### src/rtl/alu_pkg.sv
// alu_pkg: shared definitions for the sequential ALU.
//   - Opcode encodings presented on the 3-bit op input.
//   - FSM state encoding for alu_seq.
//   - Bit positions of the status flags inside the packed flag register.
package alu_pkg;

  localparam logic [2:0] OP_ADD = 3'd0;
  localparam logic [2:0] OP_SUB = 3'd1;
  localparam logic [2:0] OP_AND = 3'd2;
  localparam logic [2:0] OP_OR  = 3'd3;
  localparam logic [2:0] OP_XOR = 3'd4;
  localparam logic [2:0] OP_SHL = 3'd5;
  localparam logic [2:0] OP_SHR = 3'd6;
  localparam logic [2:0] OP_MUL = 3'd7;

  typedef enum logic [1:0] {
    ST_IDLE = 2'd0,
    ST_BUSY = 2'd1,
    ST_DONE = 2'd2
  } state_e;

  localparam int FLAG_Z    = 0;
  localparam int FLAG_C    = 1;
  localparam int FLAG_V    = 2;
  localparam int FLAG_N    = 3;
  localparam int NUM_FLAGS = 4;

endpackage

### src/rtl/alu_mul_iter.sv
// alu_mul_iter: iterative unsigned shift-add multiplier, one partial
// product per clock, multiplier bits consumed LSB first.
// Ports:
//   clk, rst_n   clock, asynchronous active-low reset
//   start        load a/b and begin (ignored while busy)
//   a, b         multiplicand / multiplier (WIDTH bits)
//   busy         an operation is in progress
//   done         high during the cycle in which the final step executes
//   product      2*WIDTH-bit product; valid while done is high
module alu_mul_iter #(
  parameter int WIDTH = 8
) (
  input  logic               clk,
  input  logic               rst_n,
  input  logic               start,
  input  logic [WIDTH-1:0]   a,
  input  logic [WIDTH-1:0]   b,
  output logic               busy,
  output logic               done,
  output logic [2*WIDTH-1:0] product
);

  localparam int CW = $clog2(WIDTH + 1);

  logic [CW-1:0]      count_q, count_d;
  logic [WIDTH-1:0]   mcand_q, mcand_d;
  // Upper half accumulates partial sums; lower half starts as the
  // multiplier and is shifted out one bit per step.
  logic [2*WIDTH-1:0] acc_q, acc_d;
  logic [WIDTH:0]     partial;
  logic [2*WIDTH-1:0] step;

  always_comb begin
    partial = {1'b0, acc_q[2*WIDTH-1:WIDTH]}
            + (acc_q[0] ? {1'b0, mcand_q} : {(WIDTH+1){1'b0}});
    step    = {partial, acc_q[WIDTH-1:1]};

    count_d = count_q;
    mcand_d = mcand_q;
    acc_d   = acc_q;
    if (count_q != '0) begin
      acc_d   = step;
      count_d = count_q - CW'(1);
    end else if (start) begin
      mcand_d = a;
      acc_d   = {{WIDTH{1'b0}}, b};
      count_d = CW'(WIDTH);
    end
  end

  always_ff @(posedge clk or negedge rst_n) begin
    if (!rst_n) begin
      count_q <= '0;
      mcand_q <= '0;
      acc_q   <= '0;
    end else begin
      count_q <= count_d;
      mcand_q <= mcand_d;
      acc_q   <= acc_d;
    end
  end

  assign busy    = (count_q != '0);
  // The product is offered combinationally alongside done so the consumer
  // can register it on the same edge as the last step, saving a cycle.
  assign done    = (count_q == CW'(1));
  assign product = step;

endmodule

### src/rtl/alu_seq.sv
// alu_seq: registered WIDTH-bit ALU with valid/ready handshakes.
// Ports:
//   clk, rst_n           clock, asynchronous active-low reset
//   in_valid / in_ready  operand handshake (in_ready high only in IDLE)
//   op, data1, data2     opcode and operands
//   out_valid/out_ready  result handshake
//   result, result_hi    result (MUL: low half) and MUL high half
//   flag_z/c/v/n         zero, carry/borrow, overflow, negative
// Single-cycle ops complete one cycle after accept; MUL runs through the
// iterative engine and completes WIDTH+1 cycles after accept.
module alu_seq
  import alu_pkg::*;
#(
  parameter int WIDTH = 8
) (
  input  logic             clk,
  input  logic             rst_n,
  input  logic             in_valid,
  output logic             in_ready,
  input  logic [2:0]       op,
  input  logic [WIDTH-1:0] data1,
  input  logic [WIDTH-1:0] data2,
  output logic             out_valid,
  input  logic             out_ready,
  output logic [WIDTH-1:0] result,
  output logic [WIDTH-1:0] result_hi,
  output logic             flag_z,
  output logic             flag_c,
  output logic             flag_v,
  output logic             flag_n
);

  localparam int SHW = $clog2(WIDTH);

  state_e               state_q, state_d;
  logic [WIDTH-1:0]     result_q, result_d;
  logic [WIDTH-1:0]     result_hi_q, result_hi_d;
  logic [NUM_FLAGS-1:0] flags_q, flags_d;
  logic                 out_valid_q, out_valid_d;

  logic                 accept;
  logic                 mul_start;
  logic                 mul_busy;
  logic                 mul_done;
  logic [2*WIDTH-1:0]   mul_product;

  logic [SHW-1:0]       sh;
  logic [WIDTH:0]       sum_w, diff_w, shl_w, shr_w;
  logic [WIDTH-1:0]     alu_res;
  logic                 alu_c, alu_v;

  assign accept    = in_valid && (state_q == ST_IDLE);
  assign mul_start = accept && (op == OP_MUL);

  alu_mul_iter #(.WIDTH(WIDTH)) u_mul (
    .clk     (clk),
    .rst_n   (rst_n),
    .start   (mul_start),
    .a       (data1),
    .b       (data2),
    .busy    (mul_busy),
    .done    (mul_done),
    .product (mul_product)
  );

  // Single-cycle datapath. The extra bit on each intermediate captures
  // carry-out, borrow, or the bit shifted across the word boundary.
  always_comb begin
    sh     = data2[SHW-1:0];
    sum_w  = {1'b0, data1} + {1'b0, data2};
    diff_w = {1'b0, data1} - {1'b0, data2};
    shl_w  = {1'b0, data1} << sh;
    shr_w  = {data1, 1'b0} >> sh;

    alu_res = '0;
    alu_c   = 1'b0;
    alu_v   = 1'b0;
    case (op)
      OP_ADD: begin
        alu_res = sum_w[WIDTH-1:0];
        alu_c   = sum_w[WIDTH];
        alu_v   = (data1[WIDTH-1] == data2[WIDTH-1])
               && (sum_w[WIDTH-1] != data1[WIDTH-1]);
      end
      OP_SUB: begin
        alu_res = diff_w[WIDTH-1:0];
        alu_c   = diff_w[WIDTH];
        alu_v   = (data1[WIDTH-1] != data2[WIDTH-1])
               && (diff_w[WIDTH-1] != data1[WIDTH-1]);
      end
      OP_AND: alu_res = data1 & data2;
      OP_OR:  alu_res = data1 | data2;
      OP_XOR: alu_res = data1 ^ data2;
      OP_SHL: begin
        alu_res = shl_w[WIDTH-1:0];
        alu_c   = shl_w[WIDTH];
      end
      OP_SHR: begin
        alu_res = shr_w[WIDTH:1];
        alu_c   = shr_w[0];
      end
      default: ;
    endcase
  end

  always_comb begin
    state_d     = state_q;
    result_d    = result_q;
    result_hi_d = result_hi_q;
    flags_d     = flags_q;
    out_valid_d = out_valid_q;

    case (state_q)
      ST_IDLE: begin
        if (accept) begin
          if (op == OP_MUL) begin
            state_d = ST_BUSY;
          end else begin
            state_d          = ST_DONE;
            out_valid_d      = 1'b1;
            result_d         = alu_res;
            result_hi_d      = '0;
            flags_d[FLAG_Z]  = (alu_res == '0);
            flags_d[FLAG_C]  = alu_c;
            flags_d[FLAG_V]  = alu_v;
            flags_d[FLAG_N]  = alu_res[WIDTH-1];
          end
        end
      end
      ST_BUSY: begin
        if (mul_done) begin
          state_d          = ST_DONE;
          out_valid_d      = 1'b1;
          result_d         = mul_product[WIDTH-1:0];
          result_hi_d      = mul_product[2*WIDTH-1:WIDTH];
          flags_d[FLAG_Z]  = (mul_product == '0);
          flags_d[FLAG_C]  = |mul_product[2*WIDTH-1:WIDTH];
          flags_d[FLAG_V]  = 1'b0;
          flags_d[FLAG_N]  = mul_product[WIDTH-1];
        end else if (!mul_busy) begin
          // Engine idle without signalling done: recover rather than hang.
          state_d = ST_IDLE;
        end
      end
      ST_DONE: begin
        if (out_ready) begin
          state_d     = ST_IDLE;
          out_valid_d = 1'b0;
        end
      end
      default: state_d = ST_IDLE;
    endcase
  end

  always_ff @(posedge clk or negedge rst_n) begin
    if (!rst_n) begin
      state_q     <= ST_IDLE;
      result_q    <= '0;
      result_hi_q <= '0;
      flags_q     <= '0;
      out_valid_q <= 1'b0;
    end else begin
      state_q     <= state_d;
      result_q    <= result_d;
      result_hi_q <= result_hi_d;
      flags_q     <= flags_d;
      out_valid_q <= out_valid_d;
    end
  end

  assign in_ready  = (state_q == ST_IDLE);
  assign out_valid = out_valid_q;
  assign result    = result_q;
  assign result_hi = result_hi_q;
  assign flag_z    = flags_q[FLAG_Z];
  assign flag_c    = flags_q[FLAG_C];
  assign flag_v    = flags_q[FLAG_V];
  assign flag_n    = flags_q[FLAG_N];

endmodule

### config.mk
export PLATFORM = ihp-sg13g2
export DESIGN_NAME = alu_seq
export DESIGN_NICKNAME = d
export VERILOG_FILES = /design/src/rtl/alu_pkg.sv /design/src/rtl/alu_mul_iter.sv /design/src/rtl/alu_seq.sv
export SDC_FILE = /design/constraint.sdc
export NUM_CORES = 1
export LEC_CHECK = 0
export BUFFER_PORTS_ARGS = -buffer_cell sg13g2_buf_2
export CORE_MARGIN = 24
export CORE_UTILIZATION = 45
export CTS_CLUSTER_DIAMETER = 60
export CTS_CLUSTER_SIZE = 7
export DETAILED_ROUTE_END_ITERATION = 7
export PLACE_DENSITY = 0.66
export SYNTH_ARGS = -nofsm -noshare
export SYNTH_HDL_FRONTEND = slang
export SYNTH_SLANG_ARGS = --single-unit
### constraint.sdc
create_clock -name clk -period 1.64 [get_ports clk]
set_clock_uncertainty 0.15 [all_clocks]
set_input_delay 0.082 -clock clk [delete_from_list [all_inputs] [get_ports clk]]
set_output_delay 0.082 -clock clk [all_outputs]
set_load 0.05 [all_outputs]
==> flow_summary.toml, run 1 <==
[status]
status = "finished, final reports clean"

[grt]
grt_pass1_wl_mm = 31.95
grt_pass1_vias = 4980
overflow = 0
grt_max_degree = 9
antenna_found_initial = 0
track_usage_pct = 8.151

[synth]
ys.flop_type = "dfrbpq_1"
muxShareOfSynthArea_pct = 8.236
synth_compound_area_share_pct = 21.26
synth.distinct_cells = 33
syn_avg_cell_area_um2 = 12.94
ys_warn_count = 1
post-synth-top-area-cell = "dfrbpq_1"
syn-cell-area_mm2 = 0.008217
synth_seq_cells = 50
netlist_top_cells_count = "o21ai_1, nand2_1, nor2_1"
synthSimpleGateAreaFrac_pct = 29.74
synth.most_common_cell = "o21ai_1"
synthesis.nets = 658
synth_area_leaders = "dfrbpq_1, o21ai_1, mux2_1"
syn_inst = 635
synthXorXnorAreaFrac_pct = 3.180
synth_comb_area_leader = "simple AND/OR/NAND/NOR gates"
synth_top_area_share_pct = 29.81
yosysSeqAreaShare_pct = 29.81

[hold_path]
hold_path_startpoint = "data1[3]"
hold_depth = 3
holdPathEnd = "u_mul.mcand_q[3]$_DFFE_PN0P_"
hold_class = "in -> reg"

[placed_design]
io_buffers = 44
hpwl_mm = 16.92
gp_congestion = 0.5144
placed_cells = 777
placed_area_mm2 = 0.009400

[route]
drc = 0
drtIter0Drc = 343
vias_per_cell = 6.530
drtAntennaViolNets = 0
vias = 5250
wl_metal2_mm = 10.44
wl_metal4_mm = 1.417
routed_wl_mm = 20.51
wl_per_cell_um = 25.51
drt-pass1-iter-count = 5
wl_metal3_mm = 8.655

[clocking]
clk_pin_slew_ps = 50
htree_levels = 3
cts_buffers = 9
cts_tree = "built"
clock_latency_ps = 250
cts.sinks = 50
clk_path_buf_depth = 2
cts_root_buf = "buf_4"

[sta]
period_minus_slack_ps = 1552
tightestPinTransition_ps = 310.4
hold_viol = 0
post-route-period-util_pct = 94.63
drv_fanout = 0
rsz0062_at_grt = "true"
setup_viol = 0
slew_viol_final = 0
slew_headroom_pct = 87.62
fmax_ghz = 0.6443
whs_ps = 26.84

[die]
num_io_pins = 45
floorplan.initialDensity_pct = 46.05
dieArea_mm2 = 0.03354
dieWidth_um = 183.1
die_height_um = 183.1
nWellTaps = 0
fp-row-count = 35
design.core.area_mm2 = 0.01784

[critical_path]
start_kind = "register"
rr_endpoint = "u_mul.acc_q[15]$_DFFE_PN0P_"
critical_path_class = "reg -> reg"
reg2regPathDepth = 9
cp_max_fo = 4
cp.arrival_ps = 1520
worstSetupEndpointType = "register"
critPathSlowestCell = "dfrbpq_2"
timing.rr.start = "u_mul.mcand_q[0]$_DFFE_PN0P_"
r2r_slack_ps = 90
crit_chain = "a21o_1 > a221oi_1 > buf_2 > a21o_1 > a21oi_2 > nor4_2 > a221oi_1 > nor2b_1 > a21oi_1"
critPathMaxStageDelay_ps = 200
critPathRequiredTime_ps = 1610

[flow_run]
maxCapViolCount = 0

[final_layout]
layout.cells.non_filler = 804
final_area_mm2 = 0.009780
multi_input_area_mm2 = 0.005176
drive_above_1_share_pct = 11.57
final-seq-area_mm2 = 0.002453
final_util_pct = 54.80
fill_cells = 1081
antenna_cells = 0
syn_to_final_growth_pct = 19.01
finalNetCount = 823

[power]
ir_drop_mv = 7.452
powerDensity_mw_per_mm2 = 575.8
p_leak_nw = 543.0
[worst max-delay path by stage]
stage / startpoint / to / cells past startpoint
CTS: u_mul.mcand_q[0]$_DFFE_PN0P_ / flags_q[0]$_DFFE_PN0P_ / 8
floorplan: data2[0] / flags_q[0]$_DFFE_PN0P_ / 10
global placement: data1[1] / flags_q[0]$_DFFE_PN0P_ / 11
detailed placement: data1[0] / flags_q[2]$_DFFE_PN0P_ / 11
finish: u_mul.mcand_q[0]$_DFFE_PN0P_ / u_mul.acc_q[15]$_DFFE_PN0P_ / 9
global route: u_mul.mcand_q[0]$_DFFE_PN0P_ / flags_q[0]$_DFFE_PN0P_ / 9
[logic make-up after synthesis]
kind of cell | count (synthesis)
buffers and inverters | 84
AND/OR/NAND/NOR | 276
multiplexers | 34
flip-flops | 50
AO/OA/AOI/OAI | 173
XOR/XNOR | 18
[power breakdown]
group | total [mW] | switching (mW) | internal [mW]
clock | 0.482 | 0.268 | 0.213
sequential | 2.60 | 0.302 | 2.30
combinational | 2.55 | 1.50 | 1.04
[cells in the final DEF (no fill, tap or decap), types with 12 or more instances in the layout]
cell type	instances
xor2_1	12
dfrbpq_1	48
nor2_1	58
a22oi_1	17
buf_4	14
a21oi_1	54
o21ai_1	69
nor3_1	25
a21o_1	12
nand2b_1	17
and2_1	13
a221oi_1	19
nor2b_1	16
nand3_1	27
buf_1	137
nand2_1	63
or2_1	13
buf_2	59
mux2_1	31
inv_1	30
[repair_timing]
item,4_1_cts,5_1_grt
setup endpoints to repair,0,12
hold buffers,5,0
endpoints found under the hold margin,7,0
resized for setup,0,11
setup buffers,0,7
[metrics by stage]
step | setup TNS (ps) | power [mW] | setup slack, ps
2_1_floorplan | 0 | 4.273 | 93.29
3_3_place_gp | -551.2 | 4.990 | -126.5
3_5_place_dp | -795.0 | 5.058 | -148.1
4_1_cts | 0 | 5.542 | 22.73
5_1_grt | -184.9 | 6.000 | -71.17
6_report | 0 | 5.631 | 88.04
[critical path: cells and delay by family, from the launching register on]
family | cells | cell delay (ps)
and+or+nand+nor | 2 | 280
buffers and inverters | 1 | 120
DFF | 1 | 200
AOI/OAI and AO/OA | 6 | 670
[metal layers]
metal / vias to the layer above / global-route usage [%] / part of all wire, %
Metal1: 2613 / - / -
Metal3: 231 / 11.79 / 42
Metal4: 0 / 0.3478 / 6.9
Metal2: 2406 / 21.63 / 51
Metal5: - / 0 / 0
[registers in the layout, summed over array words and instances (netlist names)]
signal / cells
flags_q: 3
out_valid: 1
result: 8
result_hi: 8
state_q: 2
u_mul.acc_q: 16
u_mul.count_q: 4
u_mul.mcand_q: 8
[area by class of cell]
cell class | count | area share [%]
multi-input combinational | 501 | 52.93
sequential | 50 | 25.08
clock inverter | 6 | 0.3340
clock buffer | 9 | 1.336
timing repair buffer | 213 | 18.91
inverter | 25 | 1.410
Note: power is estimated with default switching activity, not from simulation.
==> run 2: changes to the inputs <==
--- a/config.mk
+++ b/config.mk
@@ -11,7 +11,7 @@
 export CTS_CLUSTER_DIAMETER = 60
 export CTS_CLUSTER_SIZE = 7
 export DETAILED_ROUTE_END_ITERATION = 7
-export PLACE_DENSITY = 0.66
+export MAX_ROUTING_LAYER = Metal4
 export SYNTH_ARGS = -nofsm -noshare
 export SYNTH_HDL_FRONTEND = slang
 export SYNTH_SLANG_ARGS = --single-unit
==> constraint.sdc (replaced) <==
create_clock -name clk -period 1.7 [get_ports clk]
set_clock_uncertainty 0.15 [all_clocks]
set_input_delay 0.085 -clock clk [delete_from_list [all_inputs] [get_ports clk]]
set_output_delay 0.085 -clock clk [all_outputs]
set_load 0.05 [all_outputs]
==> run 2 against run 1 <==
Compared with the run above: hold slack improved by 2.6 ps; sequential share of layout area increased by 0.69 points; cell area shrank 2.7%; critical path type unchanged; critical endpoint is now flags_q[0]$_DFFE_PN0P_; largest cell class unchanged.
==> flow_summary.toml, run 2 (synthesized netlist as in run 1, its figures left out) <==
[status]
status = "finished, final reports clean"

[grt]
antenna_found_initial = 0
grt_pass1_vias = 4944
grt_pass1_wl_mm = 31.98
grt_max_degree = 9
overflow = 0
track_usage_pct = 11.25

[critical_path]
crit_chain = "buf_1 > and3_1 > a221oi_1 > buf_2 > o21ai_1 > a21o_1 > xor2_1 > nand4_1 > a21oi_1 > a21o_1"
critical_path_class = "reg -> reg"
cp_max_fo = 4
critPathMaxStageDelay_ps = 210
crit_top_cell = "a21o_1"
worstSetupEndpointType = "register"
critPathSlowestCell = "dfrbpq_2"
start_kind = "register"
critPathRequiredTime_ps = 1680
cp.arrival_ps = 1590

[clocking]
cts.sinks = 50
htree_levels = 3
clk_path_buf_depth = 2
clock_latency_ps = 240
cts_buffers = 9
cts_root_buf = "buf_4"
clk_pin_slew_ps = 50
cts_tree = "built"

[sta]
slew_viol_final = 0
post-route-period-util_pct = 95.20
period_minus_slack_ps = 1618
hold_viol = 0
drv_fanout = 0
slew_headroom_pct = 86.37
tightestPinTransition_ps = 341.7
setup_viol = 0
fmax_ghz = 0.6179
timing.setup.tns_ps = 0
whs_ps = 29.44

[placed_design]
placed_cells = 761
gp_congestion = 0.6440
io_buffers = 44
placed_area_mm2 = 0.009219
hpwl_mm = 16.90

[final_layout]
final_area_mm2 = 0.009517
multi_input_area_mm2 = 0.005146
antenna_cells = 0
final_util_pct = 53.33
final_common_cell = "buf_1"
fill_cells = 1099
final_cell_mix = "buf_1, o21ai_1, nand2_1"
layout.cells.non_filler = 786
top_register = "u_mul.acc_q"
drive_above_1_share_pct = 10.43
syn_to_final_growth_pct = 15.81
final-seq-area_mm2 = 0.002453
largest_reg_flops = 16
finalNetCount = 805

[route]
routed_wl_mm = 20.44
drtAntennaViolNets = 0
drt-pass1-iter-count = 4
drtIter0Drc = 415
vias_per_cell = 6.468
wl_per_cell_um = 26.00
vias = 5084
drc = 0

[power]
p_leak_nw = 552.9
ir_drop_mv = 11.27
powerDensity_mw_per_mm2 = 565.7

[die]
nWellTaps = 0
dieWidth_um = 183.1
floorplan.initialDensity_pct = 46.05
num_io_pins = 45
dieArea_mm2 = 0.03354
die_height_um = 183.1
design.core.area_mm2 = 0.01784
fp-row-count = 35

[hold_path]
hold_class = "in -> reg"

[flow_run]
maxCapViolCount = 0
## run 2: cell count changes in the layout (fill, tap and decap cells not counted), sizes merged
cell / delta
buf: -17
dlygate4sd3: -1
## run 2: what timing repair did
item	4_1_cts	5_1_grt
endpoints found under the setup margin	0	7
resized for setup	0	6
endpoints found under the hold margin	5	0
hold buffers	4	0
setup buffers	0	6
## run 2: critical path, delay by kind of cell (launching register included)
kind / cells / cell delay (ps)
AO/OA/AOI/OAI: 5 / 470
AND/OR/NAND/NOR: 2 / 330
flip-flops: 1 / 210
buffers and inverters: 2 / 190
XOR/XNOR: 1 / 140
## run 2: layout make-up
class | count | area share, %
Sequential cell | 50 | 25.78
Clock buffer | 9 | 1.373
Clock inverter | 6 | 0.3432
Timing Repair Buffer | 195 | 16.99
Multi-Input combinational cell | 501 | 54.07
Inverter | 25 | 1.449
## run 2: layer usage
layer	track usage (%)	routed length [µm]	share of wire (%)
Metal5	-	0	0
Metal4	0.4280	1132	5.5
Metal3	12.07	8690	43
Metal2	21.01	10620	52
## run 2: path summary, 6_finish.rpt
| check | startpoint | endpoint | slack (ps) | cells past startpoint |
|---|---|---|---|---|
| max in group asynchronous | rst_n | out_valid$_DFFE_PN0P_ | 640 | 4 |
| hold reg to reg | result_hi[7]$_DFFE_PN0P_ | result_hi[7]$_DFFE_PN0P_ | 130 | 2 |
| min in group asynchronous | rst_n | result_hi[6]$_DFFE_PN0P_ | 300 | 2 |
| setup / recovery | u_mul.acc_q[9]$_DFFE_PN0P_ | flags_q[0]$_DFFE_PN0P_ | 80 | 10 |
| setup reg to reg | u_mul.acc_q[9]$_DFFE_PN0P_ | flags_q[0]$_DFFE_PN0P_ | 80 | 10 |
| hold / removal | data1[4] | u_mul.mcand_q[4]$_DFFE_PN0P_ | 30 | 3 |
## run 2: per-stage QoR
stage	total power [mW]	worst slack (ps)
after floorplan	4.119	28.01
after global placement	4.793	-64.58
after detailed placement	4.869	-123.6
after CTS	5.339	61.20
after global routing	5.732	-10.92
final	5.384	81.58
## run 2: power by group
part           internal [mW]  switching (mW)  total [mW]
clock network          0.206           0.265       0.471
logic                  0.955            1.45        2.41
registers               2.22           0.286        2.50
